===== src/rtl/vc_test_rand_delay_ooo_tag_sink_if.sv =====
// Valid/ready message channel into the tag sink.
interface vc_test_rand_delay_ooo_tag_sink_if #(
  parameter int unsigned p_msg_nbits = 32
);
  logic                   val;
  logic                   rdy;
  logic [p_msg_nbits-1:0] msg;

  modport master (output val, output msg, input rdy);
  modport slave  (input val, input msg, output rdy);
endinterface


===== src/rtl/vc_test_rand_delay_ooo_tag_sink.sv =====
// Self-checking response sink: random back-pressure, per-tag in-order matching
// against an expected table, sticky first-error capture.
module vc_test_rand_delay_ooo_tag_sink #(
  parameter int unsigned p_msg_nbits   = 32,
  parameter int unsigned p_num_entries = 64,
  parameter int unsigned p_tag_nbits   = 4,
  parameter int unsigned p_tag_offset  = 0,
  parameter int unsigned p_max_delay   = 0,
  parameter logic [15:0] p_seed        = 16'hACE1
) (
  input  logic                                  clk,
  input  logic                                  reset,
  input  logic                                  cfg_en,
  input  logic [$clog2(p_num_entries)-1:0]      cfg_idx,
  input  logic [p_msg_nbits-1:0]                cfg_msg,
  input  logic                                  cfg_num_en,
  input  logic [$clog2(p_num_entries+1)-1:0]    cfg_num,
  vc_test_rand_delay_ooo_tag_sink_if.slave      recv,
  output logic                                  done,
  output logic                                  err,
  output logic [1:0]                            err_code,
  output logic [p_msg_nbits-1:0]                err_msg,
  output logic [$clog2(p_num_entries+1)-1:0]    num_recv
);

  localparam int unsigned IDX_W     = $clog2(p_num_entries);
  localparam int unsigned CNT_W     = $clog2(p_num_entries + 1);
  localparam int unsigned DLY_W     = (p_max_delay > 0) ? $clog2(p_max_delay + 1) : 1;
  localparam logic [15:0] SEED      = (p_seed == 16'h0) ? 16'h1 : p_seed;
  localparam logic [15:0] LFSR_MASK = 16'hB400;
  localparam logic [15:0] DLY_MOD   = 16'(p_max_delay + 1);

  localparam logic [1:0] CODE_NO_TAG   = 2'b01;
  localparam logic [1:0] CODE_MISMATCH = 2'b10;
  localparam logic [1:0] CODE_EXTRA    = 2'b11;

  typedef enum logic {S_DELAY, S_READY} state_e;

  state_e                 state_q, state_d;
  logic [DLY_W-1:0]       dly_q, dly_d;
  logic [15:0]            lfsr_q, lfsr_d;
  logic                   rdy_q, rdy_d;
  logic [CNT_W-1:0]       exp_num_q, exp_num_d;
  logic [CNT_W-1:0]       recv_q, recv_d;
  logic [CNT_W-1:0]       mcnt_q, mcnt_d;
  logic [p_num_entries-1:0] match_q, match_d;
  logic                   err_q, err_d;
  logic [1:0]             code_q, code_d;
  logic [p_msg_nbits-1:0] emsg_q, emsg_d;
  logic                   done_q, done_d;
  logic [1:0]             hs_code;

  logic [p_msg_nbits-1:0] table_q [p_num_entries];

  logic                   hs;
  logic [p_tag_nbits-1:0] msg_tag;
  logic                   hit;
  logic [IDX_W-1:0]       hit_idx;

  assign hs      = recv.val && rdy_q;
  assign msg_tag = recv.msg[p_tag_offset +: p_tag_nbits];

  // Expected table is payload only; it is deliberately left out of reset.
  always_ff @(posedge clk) begin
    if (cfg_en) table_q[cfg_idx] <= cfg_msg;
  end

  // Lowest-index unmatched live entry carrying the incoming tag.
  always_comb begin : tag_search
    hit     = 1'b0;
    hit_idx = '0;
    for (int i = p_num_entries - 1; i >= 0; i--) begin
      if ((CNT_W'(i) < exp_num_q) && !match_q[i] &&
          (table_q[i][p_tag_offset +: p_tag_nbits] == msg_tag)) begin
        hit     = 1'b1;
        hit_idx = IDX_W'(i);
      end
    end
  end

  always_comb begin : next_state
    state_d   = state_q;
    dly_d     = dly_q;
    lfsr_d    = lfsr_q;
    exp_num_d = exp_num_q;
    recv_d    = recv_q;
    mcnt_d    = mcnt_q;
    match_d   = match_q;
    err_d     = err_q;
    code_d    = code_q;
    emsg_d    = emsg_q;
    hs_code   = 2'b00;

    case (state_q)
      S_DELAY: begin
        if (dly_q == '0) state_d = S_READY;
        else             dly_d   = dly_q - DLY_W'(1);
      end
      S_READY: begin
        if (hs) begin
          state_d = S_DELAY;
          dly_d   = DLY_W'(lfsr_q % DLY_MOD);
          lfsr_d  = {1'b0, lfsr_q[15:1]} ^ (lfsr_q[0] ? LFSR_MASK : 16'h0);
        end
      end
      default: state_d = S_DELAY;
    endcase

    if (hs) begin
      if (recv_q != '1) recv_d = recv_q + CNT_W'(1);
      if (recv_q >= exp_num_q)             hs_code = CODE_EXTRA;
      else if (!hit)                       hs_code = CODE_NO_TAG;
      else if (table_q[hit_idx] != recv.msg) hs_code = CODE_MISMATCH;
      else begin
        match_d[hit_idx] = 1'b1;
        mcnt_d           = mcnt_q + CNT_W'(1);
      end
      if ((hs_code != 2'b00) && !err_q) begin
        err_d  = 1'b1;
        code_d = hs_code;
        emsg_d = recv.msg;
      end
    end

    // Rewriting an entry re-arms it; a same-cycle match on it is discarded.
    if (cfg_en && match_d[cfg_idx]) begin
      match_d[cfg_idx] = 1'b0;
      mcnt_d           = mcnt_d - CNT_W'(1);
    end

    if (cfg_num_en) exp_num_d = cfg_num;

    rdy_d  = (state_d == S_READY);
    done_d = !err_d && (mcnt_d == exp_num_d);
  end

  always_ff @(posedge clk) begin
    if (reset) begin
      state_q   <= S_DELAY;
      dly_q     <= '0;
      lfsr_q    <= SEED;
      rdy_q     <= 1'b0;
      exp_num_q <= '0;
      recv_q    <= '0;
      mcnt_q    <= '0;
      match_q   <= '0;
      err_q     <= 1'b0;
      code_q    <= 2'b00;
      emsg_q    <= '0;
      done_q    <= 1'b1;
    end else begin
      state_q   <= state_d;
      dly_q     <= dly_d;
      lfsr_q    <= lfsr_d;
      rdy_q     <= rdy_d;
      exp_num_q <= exp_num_d;
      recv_q    <= recv_d;
      mcnt_q    <= mcnt_d;
      match_q   <= match_d;
      err_q     <= err_d;
      code_q    <= code_d;
      emsg_q    <= emsg_d;
      done_q    <= done_d;
    end
  end

  assign recv.rdy = rdy_q;
  assign done     = done_q;
  assign err      = err_q;
  assign err_code = code_q;
  assign err_msg  = emsg_q;
  assign num_recv = recv_q;

endmodule

===== src/flat_wrapper.sv =====
// flat-port wrapper written by rule: the top's interface ports become plain ports
module vc_test_rand_delay_ooo_tag_sink_flat 
#(
  parameter int unsigned p_msg_nbits   = 32,
  parameter int unsigned p_num_entries = 64,
  parameter int unsigned p_tag_nbits   = 4,
  parameter int unsigned p_tag_offset  = 0,
  parameter int unsigned p_max_delay   = 0,
  parameter logic [15:0] p_seed        = 16'hACE1
)
  (clk, reset, cfg_en, cfg_idx, cfg_msg, cfg_num_en, cfg_num, done, err, err_code, err_msg, num_recv, recv_val, recv_msg, recv_rdy);
  vc_test_rand_delay_ooo_tag_sink_if #(.p_msg_nbits(p_msg_nbits)) recv_i ();
  input  logic clk;
  input  logic reset;
  input  logic cfg_en;
  input  logic [$clog2(p_num_entries)-1:0] cfg_idx;
  input  logic [p_msg_nbits-1:0] cfg_msg;
  input  logic cfg_num_en;
  input  logic [$clog2(p_num_entries+1)-1:0] cfg_num;
  output logic done;
  output logic err;
  output logic [1:0] err_code;
  output logic [p_msg_nbits-1:0] err_msg;
  output logic [$clog2(p_num_entries+1)-1:0] num_recv;
  input wire logic [$bits(recv_i.val)-1:0] recv_val;
  input wire logic [$bits(recv_i.msg)-1:0] recv_msg;
  output wire logic [$bits(recv_i.rdy)-1:0] recv_rdy;
  assign recv_i.val = recv_val;
  assign recv_i.msg = recv_msg;
  assign recv_rdy = recv_i.rdy;
  vc_test_rand_delay_ooo_tag_sink #(.p_msg_nbits(p_msg_nbits), .p_num_entries(p_num_entries), .p_tag_nbits(p_tag_nbits), .p_tag_offset(p_tag_offset), .p_max_delay(p_max_delay), .p_seed(p_seed)) u_core (.clk(clk), .reset(reset), .cfg_en(cfg_en), .cfg_idx(cfg_idx), .cfg_msg(cfg_msg), .cfg_num_en(cfg_num_en), .cfg_num(cfg_num), .recv(recv_i), .done(done), .err(err), .err_code(err_code), .err_msg(err_msg), .num_recv(num_recv));
endmodule

===== config.mk =====
export PLATFORM = asap7
export DESIGN_NAME = vc_test_rand_delay_ooo_tag_sink_flat
export DESIGN_NICKNAME = d
export VERILOG_FILES = /design/src/rtl/vc_test_rand_delay_ooo_tag_sink_if.sv /design/src/rtl/vc_test_rand_delay_ooo_tag_sink.sv /design/src/flat_wrapper.sv
export SDC_FILE = /design/constraint.sdc
export NUM_CORES = 2
export LEC_CHECK = 0
export BUFFER_PORTS_ARGS = -buffer_cell BUFx2_ASAP7_75t_R
export CAP_MARGIN = 20
export CORE_UTILIZATION = 44
export CORNER = BC
export DETAILED_ROUTE_END_ITERATION = 16
export PLACE_DENSITY = 0.65
export SLEW_MARGIN = 20
export SYNTH_ARGS = -nofsm -noshare
export SYNTH_HDL_FRONTEND = slang
export SYNTH_SLANG_ARGS = --single-unit

===== constraint.sdc =====
# times in ps, capacitances in fF
create_clock -name clk -period 830 [get_ports clk]
set_input_delay 41.5 -clock clk [delete_from_list [all_inputs] [get_ports clk]]
set_output_delay 41.5 -clock clk [all_outputs]
set_load 10 [all_outputs]

==> qor.yml <==
outcome: "finished with violations"
violations: "negative setup slack"
die_h_um: 61.5
rsz0062_at_grt: "yes"
std_cell_rows: 220
cts_root_buf: "BUFx16f"
yosysWarnings: 1
clock_latency_ps: 107
vias: 122000
synthAdderAreaFrac_pct: 0.0421
syn-instance-count: 11900
cts_tree: "built"
dpl_cell_area_um2: 1600
drv_slew: 0
cts.sinks: 2170
wirelength_mm: 51.5
ys.flop_type: "DFFHQNx1"
worst_pin_slew_ps: 271
dp_hpwl_mm: 34.4
area_growth_pct: 9.86
synth_area_per_cell_um2: 0.131
syn-num-nets: 12000
dpl_worst_slack_ps: -132
power_uw: 19900
drt_iter0_drc: 3208
globalRouteOverflowTotal: 0
power_density_nw_per_um2: 11600
ys_async_sr_fraction_pct: 0
finalCritPeriodShare_pct: 112
endpoint_kind: "flop"
drive_gt1_share_pct: 30.6
setup_viol: 72
cp.required_ps: 922
synth_comb_area_leader: "compound AO/OA/AOI/OAI gates"
finalNetCount: 12400
post-route-util_pct: 48.5
synth_seq_area_share_pct: 40.6
finalWeightedCongestion: 0.657
drtPass1Iterations: 6
r2r_setup_slack_ps: -100
hold_ws_ps: 6.68
vias_per_cell: 9.33
grt_max_degree: 69
initial_core_util_pct: 44.1
pin_count: 126
synth_compound_area_share_pct: 28.4
slowest_delay_ps: 47
synthXorXnorAreaFrac_pct: 2.97
grt_use_total_pct: 15.5
die_w_um: 61.5
clkTransAtPathRegs_ps: 14
min_period_ps: 930
fmax_mhz: 1080
setup_slack_ps: -99.8
cp-start-kind: "flop"
synth-seq-cells: 2170
core_um2: 3530
vdd_ir_drop_max_mv: 4.69
post_drt_wl_per_cell_um: 3.93
grt_pass1_wl_mm: 70.2
maxCapViolCount: 0
design_area_um2: 1710
portBuffers: 125
setup.worst_path.class: "flop to flop"
arrival_ps: 1022
drtAntennaViolNets: 0
dieArea_um2: 3780
hp-class: "input pin to flop"
grt_pass1_vias: 102000
yosys.area_share.simple_pct: 21.3
p_leak_uw: 1.11
worst_path_max_delay_cell: "DFFHQNx1"
ys_types: 45
cts-buffers-inserted: 115
diodes: 0
critPathMaxFanout: 8
relSlewSlack_pct: 15.4
clockBufferDepth: 4
cts-htree-levels: 3
syn_area_um2: 1560
clock_skew_ps: 13.6
finalHoldViolations: 0
drc: 0
[layout make-up]
| class | count | area [um^2] |
|---|---|---|
| fill | 16200 | 1820 |
| multi-input combinational | 8220 | 824 |
| sequential | 2170 | 633 |
| timing repair buffer | 1602 | 158 |
| clock buffer | 184 | 64.4 |
| tap | 662 | 19.3 |
| inverter | 233 | 10.2 |
| clock inverter | 26 | 3.30 |
[synthesized netlist by cell type (27+ instances only)]
cell type	count	share of area [%]
AND2x2	362	2.0
AND3x1	196	1.1
AND4x1	107	0.70
AND5x1	39	0.29
AO21x1	2588	15
AO221x1	213	2.0
AO32x1	29	0.22
AOI211x1	87	0.98
AOI21x1	58	0.43
BUFx2	1159	5.4
BUFx3	67	0.38
DFFHQNx1	2170	41
INVx1	233	0.65
NAND2x1	218	1.2
NOR2x1	2139	12
OA211x2	491	3.7
OA21x2	302	2.0
OA222x2	39	0.44
OA22x2	136	1.3
OA31x2	42	0.59
OAI21x1	108	0.81
OAI22x1	78	0.73
OR2x2	181	1.0
OR3x1	211	1.2
OR4x1	186	1.2
OR5x1	27	0.20
XNOR2x2	125	1.3
XOR2x2	164	1.7
[worst max-delay path: cells and delay by family, from the launching register on]
| kind | cells | cell delay, ps |
|---|---|---|
| compound gates | 18 | 371 |
| flops | 1 | 47 |
| simple gates | 13 | 321 |
| buf+inv | 8 | 145 |
[sequential cells by signal (all words and copies together), names as in the netlist]
| signal | cells |
|---|---|
| u_core.err | 1 |
| u_core.err_code | 2 |
| u_core.err_msg | 32 |
| u_core.match_q | 64 |
| u_core.done | 1 |
| u_core.table_q | 2048 |
| u_core.exp_num_q | 7 |
| u_core.mcnt_q | 7 |
| u_core.state_q | 1 |
| u_core.num_recv | 7 |
[cells in the final DEF (no fill, tap or decap), types with 232 or more instances in the layout]
cell type	netlist	routed
OA211x2	491	491
AO21x1	2588	2583
NOR2x1	2139	2136
BUFx6f	19	253
OA21x2	302	302
DFFHQNx1	2170	2170
BUFx3	67	857
INVx1	233	232
BUFx2	1159	432
AND2x2	362	353
[per-stage QoR]
step / std cells / TNS [ps]
6_report: 13100 / -4223
5_1_grt: 13100 / -4004
4_1_cts: 13000 / -1230
3_5_place_dp: 12500 / -7151
3_3_place_gp: 12500 / -7197
2_1_floorplan: 11900 / 0
[report_power, final]
group	switching, uW	total (uW)	internal [uW]
logic	4860	10200	5370
registers	611	5800	5190
clock network	1500	3840	2330
[kinds of logic after synthesis]
kind of cell | Yosys count
XOR/XNOR | 289
AND/OR/NAND/NOR | 3692
buffers and inverters | 1491
adder cells (fa/ha/maj) | 5
AO/OA/AOI/OAI | 4234
flip-flops | 2170
[path summary, 6_finish.rpt]
path	end	start	cells after the start
worst max-delay path	u_core.done$_SDFF_PP1_	u_core.exp_num_q[5]$_SDFF_PP0_	39
worst min-delay path	u_core.table_q[37][21]$_DFFE_PP_	cfg_msg[21]	3
worst max register to register	u_core.done$_SDFF_PP1_	u_core.exp_num_q[5]$_SDFF_PP0_	39
worst min register to register	u_core.err_code[1]$_SDFFE_PP0P_	u_core.err_code[1]$_SDFFE_PP0P_	1
[layer usage]
layer  vias to the layer above  routed length, um  global-route usage, %
M7                           -                 19                 0.0422
M3                       11100              24100                   31.0
M5                          62               1700                   3.29
M4                        1105               8240                   5.99
M6                           8                 65                 0.0470
M1                       42100                  -                      -
M2                       67700              17400                   35.5
[timing repair]
| item | 4_1_cts | 5_1_grt |
|---|---|---|
| hold buffers | 287 | 7 |
| resized for setup | 76 | 64 |
| hold endpoints to repair | 533 | 58 |
| pin swaps | 33 | 43 |
| endpoints found under the setup margin | 72 | 100 |
| setup buffers | 33 | 29 |
| gates cloned | 6 | 14 |
(Power assumes the default switching activity.)
